### config.mk
export PLATFORM = ihp-sg13g2
export DESIGN_NAME = pc_fetch_controller_flat
export DESIGN_NICKNAME = d
export VERILOG_FILES = /design/src/rtl/pc_fetch_controller_if.sv /design/src/rtl/pc_fetch_controller.sv /design/src/flat_wrapper.sv
export SDC_FILE = /design/constraint.sdc
export NUM_CORES = 1
export LEC_CHECK = 0
export BUFFER_PORTS_ARGS = -buffer_cell sg13g2_buf_1
export CAP_MARGIN = 30
export CORE_MARGIN = 22
export CORE_UTILIZATION = 40
export CTS_BUF_LIST = sg13g2_buf_8
export DETAILED_ROUTE_END_ITERATION = 6
export GPL_TIMING_DRIVEN = 1
export REMOVE_ABC_BUFFERS = 1
export SLEW_MARGIN = 5
export SYNTH_ARGS = -nofsm -noshare
export SYNTH_HDL_FRONTEND = slang
export SYNTH_SLANG_ARGS = --single-unit
export TNS_END_PERCENT = 100
### constraint.sdc
create_clock -name clk -period 3.93 [get_ports clk]
set_input_delay 1.179 -clock clk [delete_from_list [all_inputs] [get_ports clk]]
set_output_delay 1.179 -clock clk [all_outputs]
set_load 0.02 [all_outputs]
### src/rtl/pc_fetch_controller_if.sv
// Fetch-controller bundle: instruction-memory handshake, execute-side controls and trap/status.
// master = controller side, slave = memory/execute side.
interface pc_fetch_controller_if #(
  parameter int XLEN = 32
);
  logic            imem_req;
  logic [XLEN-1:0] imem_addr;
  logic            imem_ready;
  logic            fetch_fire;
  logic [XLEN-1:0] pc_current;
  logic            redirect_valid;
  logic [XLEN-1:0] redirect_target;
  logic            stall;
  logic            halt_req;
  logic            trap;
  logic [XLEN-1:0] trap_epc;
  logic            halted;

  modport master (
    output imem_req, imem_addr, fetch_fire, pc_current, trap, trap_epc, halted,
    input  imem_ready, redirect_valid, redirect_target, stall, halt_req
  );

  modport slave (
    input  imem_req, imem_addr, fetch_fire, pc_current, trap, trap_epc, halted,
    output imem_ready, redirect_valid, redirect_target, stall, halt_req
  );
endinterface

### src/rtl/pc_fetch_controller.sv
// PC owner and fetch sequencer: BOOT delay, then FETCH with stall/halt/redirect/pending priority.
// Redirect reaches imem_addr one cycle later; imem_ready=0 holds the PC and the request.
module pc_fetch_controller #(
  parameter int              XLEN         = 32,
  parameter logic [XLEN-1:0] RESET_VECTOR = '0,
  parameter logic [XLEN-1:0] TRAP_VECTOR  = 'h100,
  parameter int              BOOT_DELAY   = 2
) (
  input  logic                  clk,
  input  logic                  rst,
  pc_fetch_controller_if.master bus
);

  localparam logic [1:0] S_BOOT  = 2'd0;
  localparam logic [1:0] S_FETCH = 2'd1;
  localparam logic [1:0] S_HALT  = 2'd2;

  localparam int            CW        = (BOOT_DELAY > 1) ? $clog2(BOOT_DELAY) : 1;
  localparam logic [CW-1:0] BOOT_LAST = CW'((BOOT_DELAY > 0) ? BOOT_DELAY - 1 : 0);

  logic [1:0]      state_q, state_d;
  logic [XLEN-1:0] pc_q, pc_d;
  logic [CW-1:0]   boot_cnt_q, boot_cnt_d;
  logic            pend_valid_q, pend_valid_d;
  logic [XLEN-1:0] pend_target_q, pend_target_d;
  logic            trap_q, trap_d;
  logic [XLEN-1:0] trap_epc_q, trap_epc_d;

  logic            req;
  logic            fire;
  logic            apply;
  logic [XLEN-1:0] apply_tgt;

  assign req  = (state_q == S_FETCH) & ~bus.stall;
  assign fire = req & bus.imem_ready;

  always_comb begin
    state_d       = state_q;
    pc_d          = pc_q;
    boot_cnt_d    = boot_cnt_q;
    pend_valid_d  = pend_valid_q;
    pend_target_d = pend_target_q;
    trap_d        = 1'b0;
    trap_epc_d    = trap_epc_q;
    apply         = 1'b0;
    apply_tgt     = '0;

    case (state_q)
      S_BOOT: begin
        boot_cnt_d = boot_cnt_q + 1'b1;
        if ((BOOT_DELAY == 0) || (boot_cnt_q == BOOT_LAST)) begin
          state_d = S_FETCH;
        end
      end
      S_FETCH: begin
        if (bus.stall) begin
          // Only the newest redirect seen during a stall survives.
          if (bus.redirect_valid) begin
            pend_valid_d  = 1'b1;
            pend_target_d = bus.redirect_target;
          end
        end else if (fire && bus.halt_req) begin
          state_d      = S_HALT;
          pend_valid_d = 1'b0;
        end else if (bus.redirect_valid) begin
          apply        = 1'b1;
          apply_tgt    = bus.redirect_target;
          pend_valid_d = 1'b0;
        end else if (pend_valid_q) begin
          apply        = 1'b1;
          apply_tgt    = pend_target_q;
          pend_valid_d = 1'b0;
        end else if (fire) begin
          pc_d = pc_q + XLEN'(4);
        end
      end
      default: ;
    endcase

    if (apply) begin
      if (|apply_tgt[1:0]) begin
        pc_d       = TRAP_VECTOR;
        trap_d     = 1'b1;
        trap_epc_d = apply_tgt;
      end else begin
        pc_d = apply_tgt;
      end
    end
  end

  always_ff @(posedge clk or posedge rst) begin
    if (rst) begin
      state_q       <= S_BOOT;
      pc_q          <= RESET_VECTOR;
      boot_cnt_q    <= '0;
      pend_valid_q  <= 1'b0;
      pend_target_q <= '0;
      trap_q        <= 1'b0;
      trap_epc_q    <= '0;
    end else begin
      state_q       <= state_d;
      pc_q          <= pc_d;
      boot_cnt_q    <= boot_cnt_d;
      pend_valid_q  <= pend_valid_d;
      pend_target_q <= pend_target_d;
      trap_q        <= trap_d;
      trap_epc_q    <= trap_epc_d;
    end
  end

  assign bus.imem_req   = req;
  assign bus.imem_addr  = pc_q;
  assign bus.pc_current = pc_q;
  assign bus.fetch_fire = fire;
  assign bus.trap       = trap_q;
  assign bus.trap_epc   = trap_epc_q;
  assign bus.halted     = (state_q == S_HALT);

endmodule

### src/flat_wrapper.sv
// flat-port wrapper written by rule: the top's interface ports become plain ports
module pc_fetch_controller_flat 
#(
  parameter int              XLEN         = 32,
  parameter logic [XLEN-1:0] RESET_VECTOR = '0,
  parameter logic [XLEN-1:0] TRAP_VECTOR  = 'h100,
  parameter int              BOOT_DELAY   = 2
)
  (clk, rst, bus_imem_req, bus_imem_addr, bus_fetch_fire, bus_pc_current, bus_trap, bus_trap_epc, bus_halted, bus_imem_ready, bus_redirect_valid, bus_redirect_target, bus_stall, bus_halt_req);
  pc_fetch_controller_if #(.XLEN(XLEN)) bus_i ();
  input  logic clk;
  input  logic rst;
  output wire logic [$bits(bus_i.imem_req)-1:0] bus_imem_req;
  output wire logic [$bits(bus_i.imem_addr)-1:0] bus_imem_addr;
  output wire logic [$bits(bus_i.fetch_fire)-1:0] bus_fetch_fire;
  output wire logic [$bits(bus_i.pc_current)-1:0] bus_pc_current;
  output wire logic [$bits(bus_i.trap)-1:0] bus_trap;
  output wire logic [$bits(bus_i.trap_epc)-1:0] bus_trap_epc;
  output wire logic [$bits(bus_i.halted)-1:0] bus_halted;
  input wire logic [$bits(bus_i.imem_ready)-1:0] bus_imem_ready;
  input wire logic [$bits(bus_i.redirect_valid)-1:0] bus_redirect_valid;
  input wire logic [$bits(bus_i.redirect_target)-1:0] bus_redirect_target;
  input wire logic [$bits(bus_i.stall)-1:0] bus_stall;
  input wire logic [$bits(bus_i.halt_req)-1:0] bus_halt_req;
  assign bus_imem_req = bus_i.imem_req;
  assign bus_imem_addr = bus_i.imem_addr;
  assign bus_fetch_fire = bus_i.fetch_fire;
  assign bus_pc_current = bus_i.pc_current;
  assign bus_trap = bus_i.trap;
  assign bus_trap_epc = bus_i.trap_epc;
  assign bus_halted = bus_i.halted;
  assign bus_i.imem_ready = bus_imem_ready;
  assign bus_i.redirect_valid = bus_redirect_valid;
  assign bus_i.redirect_target = bus_redirect_target;
  assign bus_i.stall = bus_stall;
  assign bus_i.halt_req = bus_halt_req;
  pc_fetch_controller #(.XLEN(XLEN), .RESET_VECTOR(RESET_VECTOR), .TRAP_VECTOR(TRAP_VECTOR), .BOOT_DELAY(BOOT_DELAY)) u_core (.clk(clk), .rst(rst), .bus(bus_i));
endmodule
# After elaboration in Yosys (flattened, before gate mapping)
# Cells that the tools add are included.
# classes
n_addsub	2
multipliers	0
n_div	0
n_lt_le_gt_ge	0
eq_ne	10
shifts	0
mux	26
bitwise_logic	3
reduce_logical	11
# op_table
op	n
32-bit two-way mux	13
32-bit by 3-bit adder with 32-bit output, second input constant	1
1-bit two-way mux	9
2-bit by 1-bit inequality test with 1-bit output, second input constant	4
2-bit inequality test, second input constant	4
2-bit two-way mux	3
6-bit AND reduction	1
2-bit nonzero test	3
2-bit case mux with 2 select lines	1
2-bit AND reduction	2
4-bit AND reduction	1
3-bit AND reduction	1
1-bit bitwise AND	2
2-bit by 1-bit == test with 1-bit output, second input constant	1
2-bit == test, second input constant	1
2-bit logical NOT	1
2-bit OR reduction	1
1-bit adder, second input constant	1
1-bit logical AND	1
1-bit inverter	1
# word_totals
regBits	101
latchBits	0
mem_bits_rw	0
rom_bits	0
in_bits	38
elab_cells	59
mem_count	0

# Longest topological paths before layout
# Gate-level depths: netlist of the first run.
# depth
depth_word	10
mapped_depth	9

# Least setup slack after synthesis of the first run
# OpenSTA, ideal clock, no wires.
# synth_path
kind	input to output
start	input port bus_stall
end	output port bus_fetch_fire
t_arrival_ps	1527
required_ps	2751
slack_ps	1224
cell_stages	2
cell_sequence	buf_1 -> nor3_2
# synth_between
elab_chain_len	3
# synth_rtl
element	line	rtl
start: declaration	flat_wrapper.sv:23	input wire logic [$bits(bus_i.stall)-1:0] bus_stall;
1-bit inverter	pc_fetch_controller.sv:34	assign req = (state_q == S_FETCH) & ~bus.stall;
1-bit bitwise AND	pc_fetch_controller.sv:34	
1-bit bitwise AND	pc_fetch_controller.sv:35	assign fire = req & bus.imem_ready;
end: declaration	flat_wrapper.sv:15	output wire logic [$bits(bus_i.fetch_fire)-1:0] bus_fetch_fire;
# Every way passes these cells.

# Final worst setup path of the first run
# layout_path
start	input port bus_imem_ready
end	output port bus_fetch_fire
# layout_between
elab_chain_len	1
# layout_rtl
element	line	rtl
start: declaration	flat_wrapper.sv:20	input wire logic [$bits(bus_i.imem_ready)-1:0] bus_imem_ready;
1-bit bitwise AND	pc_fetch_controller.sv:35	
# Every way passes these cells.

==> impl_metrics.csv, run 1 <==
group,metric,value,unit
floorplanning,core,23370,um2
global_routing,grt_usage,0.07655,
sta,grt_setup_unrepaired,"false",
detailed_routing,metal4_length,577,um
detailed_routing,first_iter_violations,312,
sta,finalClockSkew,0.005200,ns
sta,post-route-period-util,0.7531,
clock_tree,clk_path_buf_depth,2,
clock_tree,cts-hold-fix-buffers,0,
layout,layout.nets,761,
clock_tree,path_clk_slew,0.03,ns
critical_path,start_kind,"primary input",
worst_hold_path,hold_class,"reg2reg",
yosys,ys_ff_latch,99,
layout,antenna_cells,0,
yosys,synthTopCellsByCount,"99 x dfrbpq_1, 70 x buf_1, 55 x o21ai_1, 50 x nand2_1, 49 x mux2_1",
detailed_routing,dr.pass1.iters,4,
floorplanning,start_util,0.4105,
yosys,yosysTopAreaCellShare,0.5057,
detailed_routing,drc,0,
yosys,synth_flop_cell,"dfrbpq_1",
pwr,power.static_leakage,822.9,nW
sta,hold_viol,0,
run_status,violations,"max-fanout violations",
global_routing,grt_pass1_wl,33960,um
yosys,syn_inst,582,
clock_tree,cts_tree,"done",
yosys,synth_area_leader_cell,"dfrbpq_1",
critical_path,end_kind,"output pin",
global_routing,antenna_found_initial,0,
sta,setup_violations,0,
clock_tree,cts_root_buf,"buf_8",
placement,placed_cells,704,
floorplanning,rows,40,
sta,fmax,0.3379,GHz
floorplanning,die_x,198.9,um
floorplanning,die_y,198.9,um
critical_path,critPathArrivalTime,1.78,ns
global_routing,grt_pass1_vias,4745,
placement,dp_hpwl,18120,um
run_status,status,"finished, violations left",
critical_path,crit_path_frequent_cell,"buf_1",
detailed_routing,vias,4693,
yosys,yosys_warnings,1,
yosys,postSynthAreaPerCell,16.48,um2
detailed_routing,routedWlPerCell,30.76,um
floorplanning,n_tap_cell,0,
clock_tree,cts_max_level,4,
yosys,synth_area,9593,um2
clock_tree,clkLatencyLatePin,0.23,ns
pwr,max-vdd-ir-drop,2.874,mV
sta,maxSlewHeadroom,0.7798,
yosys,synth.distinct_cells,29,
sta,fin_crit,2.960,ns
yosys,yosysSeqAreaShare,0.5057,
yosys,synth_area_leaders,"dfrbpq_1 51%, mux2_1 9.3%, buf_1 5.3%, o21ai_1 5.2%, a22oi_1 4.3%",
yosys,yosysMostFrequentCell,"dfrbpq_1",
layout,stdcell_count,734,
layout,area_growth_syn_to_layout,13.86,%
clock_tree,cts_setup_buffers,0,
detailed_routing,wl_metal3,10340,um
floorplanning,io_pins,138,
clock_tree,post_cts_resized,0,
placement,port_buffers,133,
critical_path,path_class,"in2out",
sta,tns,0,ns
sta,drv_fanout,1,
critical_path,cp.required,2.75,ns
layout,layout-drive-gt1-share,0.02725,
critical_path,cp_slowest_cell,"nor3_2",
detailed_routing,avgViaCountPerCell,6.394,
critical_path,cp_max_fo,6,
sta,worst_pin_slew,0.5523,ns
floorplanning,die_area,39550,um2
clock_tree,cts_num_sinks,99,
detailed_routing,antenna_left,0,
placement,gp_congestion,0.5217,
global_routing,overflow,0,
layout,fillers,1419,
critical_path,slowest_delay,0.21,ns
critical_path,cp_cell_sequence,"buf_1 -> inv_1 -> nor3_2 -> buf_1",
pwr,power.density,333.9,nW/um2
sta,maxSlewViolCount,0,
detailed_routing,wl_metal2,11660,um
flow_run,drv_cap,0,
global_routing,grt_max_degree,17,
detailed_routing,drt-total-wl,22580,um
clock_tree,cts_made_buffers,17,
flip-flops by register name, summed over array words and instances (netlist names):
signal and count:
u_core.pend_target_q 32, u_core.bus.imem_addr 30, u_core.boot_cnt_q 1, u_core.pend_valid_q 1, u_core.state_q 2, u_core.bus.trap_epc 32, u_core.bus.trap 1
per-layer routing:
layer   up-vias  global-route usage  part of all wire
Metal1     2375                   -                 -
Metal2     2205              0.1875              0.52
Metal3      113              0.1248              0.46
Metal4        0           0.0009044             0.026
Metal5        -                   0                 0
cell usage in the layout, fill, tap and decap left out:
cell type / count
a21oi_1: 14
mux2_1: 49
nand3_1: 37
a21o_1: 3
or2_1: 4
buf_1: 196
a22oi_1: 38
nor2b_1: 27
buf_8: 17
o21ai_1: 55
nor3_1: 9
and4_1: 2
nand2b_1: 14
nor4_2: 2
tielo: 4
a221oi_1: 2
xor2_1: 1
or3_1: 10
or4_1: 1
inv_1: 28
and3_1: 4
nor2_1: 38
nor3_2: 1
and2_1: 6
nand4_1: 19
nand3b_1: 4
nand2_1: 50
dfrbpq_1: 99
power by group:
part,internal [mW],switching [mW],total [mW]
Sequential,1.89,0.195,2.09
Clock,0.325,0.255,0.581
Combinational,0.397,0.581,0.978
final timing paths:
path,start,to,slack (ns),cells after the start
worst min register to register,u_core.bus.trap_epc[28],u_core.bus.trap_epc[28],0.28,2
worst max-delay path,bus_imem_ready,bus_fetch_fire,0.97,4
min in group asynchronous,rst,u_core.bus.trap_epc[1],1.32,2
worst min-delay path,u_core.bus.trap_epc[28],u_core.bus.trap_epc[28],0.28,2
worst max register to register,u_core.bus.imem_addr[2],u_core.bus.imem_addr[18],1.76,8
max in group asynchronous,rst,u_core.bus.imem_addr[15],1.82,5
worst max-delay path, delay by kind of cell:
family                 cells  cell delay, ns
and+or+nand+nor            1            0.21
buffers and inverters      3            0.39
through the flow:
stage          cell area (um2)  total power, mW  hold slack (ns)  worst slack, ns  utilization
2_1_floorplan             9028            2.691           0.2565           0.8381            -
3_3_place_gp             10450            3.055           0.2677            1.010       0.4472
3_5_place_dp             10450            3.087           0.2764           0.9771       0.4472
4_1_cts                  10920            3.674           0.2855           0.9736       0.4674
5_1_grt                  10920            3.832           0.2979           0.9352       0.4674
6_report                 10920            3.647           0.2842           0.9703       0.4674
final cells by class:
class	count	area, um2	area share
Clock buffer	17	401.0	0.03671
Timing Repair Buffer	196	1422	0.1302
Inverter	15	81.65	0.007475
Clock inverter	13	70.76	0.006478
Sequential cell	99	4850	0.4440
Multi-Input combinational cell	390	4068	0.3724
Tie cell	4	29.03	0.002658
kinds of logic (layout without fill, tap and decap cells):
family,count (synthesis),in the layout,share of synthesized area
simple gates,228,228,0.2145
compound gates,112,112,0.1152
flops,99,99,0.5057
buf+inv,92,241,0.06962
mux,49,49,0.09269
other cells,1,4,0.0007567
xor+xnor,1,1,0.001513
No activity file was read; power rests on OpenSTA's default activity.
==> inputs of run 2 (changes only) <==
--- a/config.mk
+++ b/config.mk
@@ -12,6 +12,7 @@
 export CTS_BUF_LIST = sg13g2_buf_8
 export DETAILED_ROUTE_END_ITERATION = 6
 export GPL_TIMING_DRIVEN = 1
+export PLACE_DENSITY = 0.65
 export REMOVE_ABC_BUFFERS = 1
 export SLEW_MARGIN = 5
 export SYNTH_ARGS = -nofsm -noshare
==> constraint.sdc (replaced) <==
create_clock -name clk -period 2.4 [get_ports clk]
set_input_delay 0.72 -clock clk [delete_from_list [all_inputs] [get_ports clk]]
set_output_delay 0.72 -clock clk [all_outputs]
set_load 0.02 [all_outputs]
==> impl_metrics.csv, run 2 (synthesized netlist as in run 1, its figures left out) <==
group,metric,value,unit
detailed_routing,first_iter_violations,226,
detailed_routing,vias,4732,
floorplanning,rows,40,
layout,layout-drive-gt1-share,0.03087,
detailed_routing,avgViaCountPerCell,6.352,
global_routing,overflow,0,
pwr,p_sw,1.693,mW
clock_tree,cts_root_buf,"buf_8",
placement,pre_cts_slack,0.3333,ns
floorplanning,die_area,39550,um2
placement,port_buffers,133,
sta,worst_pin_slew,0.3164,ns
clock_tree,post_cts_resized,0,
worst_hold_path,hold_class,"reg2reg",
critical_path,cp_max_fo,6,
sta,fmax,0.5224,GHz
placement,gp_congestion,0.5272,
worst_hold_path,hp-start,"u_core.bus.trap_epc[23]",
floorplanning,core,23370,um2
clock_tree,cts_setup_buffers,0,
detailed_routing,drc,0,
detailed_routing,dr.pass1.iters,4,
sta,maxSlewHeadroom,0.8738,
sta,post-route-period-util,0.7976,
critical_path,cp.required,1.68,ns
floorplanning,n_tap_cell,0,
layout,stdcell_count,745,
global_routing,grt_max_degree,17,
layout,area_growth_syn_to_layout,14.75,%
sta,maxSlewViolCount,0,
pwr,combinationalPowerShare,0.268,
global_routing,grt_pass1_wl,34740,um
placement,placed_cells,715,
clock_tree,cts-hold-fix-buffers,0,
sta,setup_violations,0,
sta,drv_fanout,1,
critical_path,rr_worst_depth,7,
global_routing,antenna_found_initial,0,
layout,mostFrequentLayoutCells,"204 x buf_1, 99 x dfrbpq_1, 55 x o21ai_1, 50 x nand2_1, 49 x mux2_1",
worst_hold_path,whs_path_depth,2,
detailed_routing,routedWlPerCell,30.50,um
floorplanning,start_util,0.4105,
critical_path,r2r-end,"u_core.bus.imem_addr[21]",
sta,grt_setup_unrepaired,"false",
detailed_routing,metal4_length,635,um
detailed_routing,wl_metal3,10550,um
flow_run,drv_cap,0,
layout,antenna_cells,0,
floorplanning,io_pins,138,
detailed_routing,wl_metal2,11500,um
pwr,p_int,4.286,mW
clock_tree,cts_max_level,4,
floorplanning,die_x,198.9,um
detailed_routing,antenna_left,0,
sta,finalClockSkew,0.007124,ns
layout,layout.nets,772,
run_status,status,"finished, violations left",
clock_tree,clkLatencyLatePin,0.24,ns
clock_tree,path_clk_slew,0.03,ns
pwr,switching_share,0.2831,
pwr,pwr-share-seq,0.571,
sta,hold_viol,0,
critical_path,end_kind,"output pin",
floorplanning,die_y,198.9,um
critical_path,start_kind,"primary input",
critical_path,critPathArrivalTime,1.19,ns
pwr,power.static_leakage,825.2,nW
critical_path,r2r_slack,0.69,ns
global_routing,grt_pass1_vias,5049,
layout,mostFrequentLayoutCell,"buf_1",
critical_path,startpoint,"bus_imem_ready",
worst_hold_path,hold-path-endpoint,"u_core.bus.trap_epc[23]",
pwr,power,5.980,mW
clock_tree,cts_tree,"done",
critical_path,worstReg2RegStart,"u_core.bus.imem_addr[2]",
clock_tree,cts_made_buffers,17,
global_routing,grt_usage,0.07761,
run_status,violations,"max-fanout violations",
sta,worst_slack,0.4858,ns
detailed_routing,drt-total-wl,22720,um
clock_tree,clk_path_buf_depth,2,
pwr,power.clock.fraction,0.161,
sta,fin_crit,1.914,ns
pwr,max-vdd-ir-drop,11.36,mV
clock_tree,cts_num_sinks,99,
placement,dp_hpwl,18220,um
critical_path,path_class,"in2out",
pwr,power.density,543.2,nW/um2
## run 2: cell types whose count changed in the layout (fill, tap and decap cells not counted), sizes merged
cell,previous run,this run
buf,213,224
## run 2: routing by layer
metal	vias to the layer above	GRT usage	part of all wire
Metal4	4	0.001696	0.028
Metal3	105	0.1288	0.46
Metal2	2223	0.1864	0.51
Metal1	2400	-	-
Metal5	-	0	0.0019
## run 2: power by group through the flow
stage          combinational (mW)  clock (mW)  sequential, mW
3_5_place_dp                 1.63           0            3.43
5_1_grt                      1.78        1.04            3.48
4_1_cts                      1.63       0.985            3.42
2_1_floorplan               0.736           0            3.67
3_3_place_gp                 1.60           0            3.41
6_report                     1.60       0.962            3.41
## run 2: final cells by class
| class | instances | area, um2 |
|---|---|---|
| clock inverter | 13 | 70.76 |
| inverter | 15 | 81.65 |
| tie | 4 | 29.03 |
| multi-input combinational | 390 | 4068 |
| clock buffer | 17 | 401.0 |
| fill | 1404 | 12360 |
| sequential | 99 | 4850 |
| timing repair buffer | 207 | 1508 |
## run 2: metrics by stage
stage               utilization  hold slack, ns  cell area (um2)  setup TNS [ns]
floorplan                     -          0.2565             9028          -23.70
global placement         0.4509          0.2678            10540               0
detailed placement       0.4509          0.2744            10540               0
CTS                      0.4710          0.2836            11010               0
global route             0.4710          0.2935            11010               0
finish                   0.4710          0.2819            11010               0
## run 2: worst max-delay path, stage by stage
cell    delay, ns
buf_1        0.11
inv_1        0.09
nor3_2       0.11
buf_1        0.17
## run 2: how the worst max path moves through the flow
stage | to | depth (start not counted)
CTS | bus_fetch_fire | 4
floorplan | u_core.boot_cnt_q | 1
detailed placement | u_core.bus.imem_addr[15] | 8
global placement | u_core.bus.imem_addr[15] | 8
finish | bus_fetch_fire | 4
global route | bus_fetch_fire | 4
==> inputs of run 3 (changes only) <==
--- a/config.mk
+++ b/config.mk
@@ -12,7 +12,6 @@
 export CTS_BUF_LIST = sg13g2_buf_8
 export DETAILED_ROUTE_END_ITERATION = 6
 export GPL_TIMING_DRIVEN = 1
-export PLACE_DENSITY = 0.65
 export REMOVE_ABC_BUFFERS = 1
 export SLEW_MARGIN = 5
 export SYNTH_ARGS = -nofsm -noshare
==> constraint.sdc (replaced) <==
create_clock -name clk -period 2 [get_ports clk]
set_input_delay 0.6 -clock clk [delete_from_list [all_inputs] [get_ports clk]]
set_output_delay 0.6 -clock clk [all_outputs]
set_load 0.02 [all_outputs]
==> impl_metrics.csv, run 3 (synthesized netlist as in run 1, its figures left out) <==
group,metric,value,unit
sta,grt_setup_unrepaired,"false",
layout,mostFrequentLayoutCell,"buf_1",
clock_tree,cts_tree,"done",
layout,stdcell_count,754,
clock_tree,cts_made_buffers,17,
placement,placed_cells,724,
floorplanning,n_tap_cell,0,
placement,dp_hpwl,18290,um
run_status,violations,"max-fanout violations",
sta,fmax,0.5869,GHz
sta,drv_fanout,1,
sta,maxSlewHeadroom,0.8794,
floorplanning,rows,40,
critical_path,path_class,"reg2reg",
global_routing,antenna_found_initial,0,
detailed_routing,dr.pass1.iters,4,
clock_tree,cts_root_buf,"buf_8",
sta,worst_pin_slew,0.3024,ns
layout,area_growth_syn_to_layout,16.00,%
clock_tree,clk_path_buf_depth,2,
global_routing,grt_pass1_vias,4980,
global_routing,overflow,0,
detailed_routing,vias,4740,
floorplanning,core,23370,um2
pwr,max-vdd-ir-drop,6.214,mV
layout,final_area,11130,um2
clock_tree,path_clk_slew,0.03,ns
detailed_routing,drc,0,
critical_path,cp_max_fo,8,
detailed_routing,avgViaCountPerCell,6.286,
clock_tree,post_cts_resized,0,
global_routing,grt_usage,0.07702,
clock_tree,cts_num_sinks,99,
critical_path,cp.required,2.11,ns
placement,port_buffers,133,
floorplanning,die_x,198.9,um
detailed_routing,antenna_left,0,
sta,finalClockSkew,0.01542,ns
global_routing,grt_max_degree,17,
global_routing,grt_pass1_wl,34550,um
clock_tree,clkLatencyLatePin,0.24,ns
critical_path,end_kind,"register",
sta,fin_crit,1.704,ns
sta,hold_viol,0,
placement,gp_congestion,0.5208,
sta,maxSlewViolCount,0,
worst_hold_path,hold_class,"reg2reg",
layout,antenna_cells,0,
floorplanning,io_pins,138,
pwr,power,7.186,mW
pwr,power.density,645.8,nW/um2
critical_path,critPathArrivalTime,1.81,ns
clock_tree,cts-hold-fix-buffers,0,
floorplanning,start_util,0.4105,
detailed_routing,routedWlPerCell,29.92,um
flow_run,drv_cap,0,
clock_tree,cts_max_level,4,
critical_path,start_kind,"register",
clock_tree,cts_setup_buffers,0,
sta,post-route-period-util,0.8519,
placement,dpl_cell_area,10660,um2
detailed_routing,drt-total-wl,22560,um
sta,setup_violations,0,
floorplanning,die_area,39550,um2
detailed_routing,first_iter_violations,269,
layout,layout-drive-gt1-share,0.03846,
pwr,power.static_leakage,812.3,nW
layout,layout.nets,781,
run_status,status,"finished, violations left",
layout,mostFrequentLayoutCells,"207 x buf_1, 99 x dfrbpq_1, 55 x o21ai_1, 50 x nand2_1, 49 x mux2_1",
floorplanning,die_y,198.9,um
[run 3: final timing paths]
path	start	cells after the start	slack (ns)	to
worst max register to register	u_core.bus.imem_addr[2]	7	0.30	u_core.bus.imem_addr[21]
max in group asynchronous	rst	4	0.81	u_core.bus.trap_epc[20]
worst min-delay path	u_core.bus.trap_epc[16]	2	0.28	u_core.bus.trap_epc[16]
min in group asynchronous	rst	3	0.87	u_core.bus.imem_addr[8]
worst min register to register	u_core.bus.trap_epc[16]	2	0.28	u_core.bus.trap_epc[16]
worst max-delay path	u_core.bus.imem_addr[2]	7	0.30	u_core.bus.imem_addr[21]
[run 3: area by class of cell]
type,count,area [um2]
fill,1429,12240
multi-input combinational,390,4068
inverter,15,81.65
sequential,99,4850
tie,4,29.03
clock buffer,17,401.0
timing repair buffer,216,1628
clock inverter,13,70.76
[run 3: worst max-delay path: stages, from the launching register on]
cell and delay (ns):
dfrbpq_1 0.25, nand3_1 0.27, nor3_1 0.32, buf_1 0.18, buf_1 0.17, nand4_1 0.19
or3_1 0.17, nand3_1 0.04
[run 3: per-stage QoR]
step | setup TNS (ns) | hold WS [ns] | utilization | worst slack (ns)
floorplan | -63.19 | 0.2565 | - | -0.5129
CTS | 0 | 0.2843 | 0.4762 | 0.3069
global placement | 0 | 0.2678 | 0.4560 | 0.1342
finish | 0 | 0.2811 | 0.4762 | 0.2962
global route | 0 | 0.2958 | 0.4762 | 0.1197
detailed placement | 0 | 0.2744 | 0.4560 | 0.07965
[run 3: per-layer routing]
layer | routed length [um] | global-route usage | up-vias | part of all wire
Metal5 | 2 | 0 | - | 0.000089
Metal4 | 615 | 0.001130 | 2 | 0.027
Metal3 | 10250 | 0.1241 | 113 | 0.45
Metal2 | 11700 | 0.1904 | 2205 | 0.52
Metal1 | - | - | 2420 | -
[run 3: report_power, final]
part | internal (mW) | switching, mW | total (mW)
Sequential | 3.72 | 0.370 | 4.09
Clock | 0.639 | 0.504 | 1.14
Combinational | 0.809 | 1.15 | 1.95
Total | 5.16 | 2.02 | 7.19
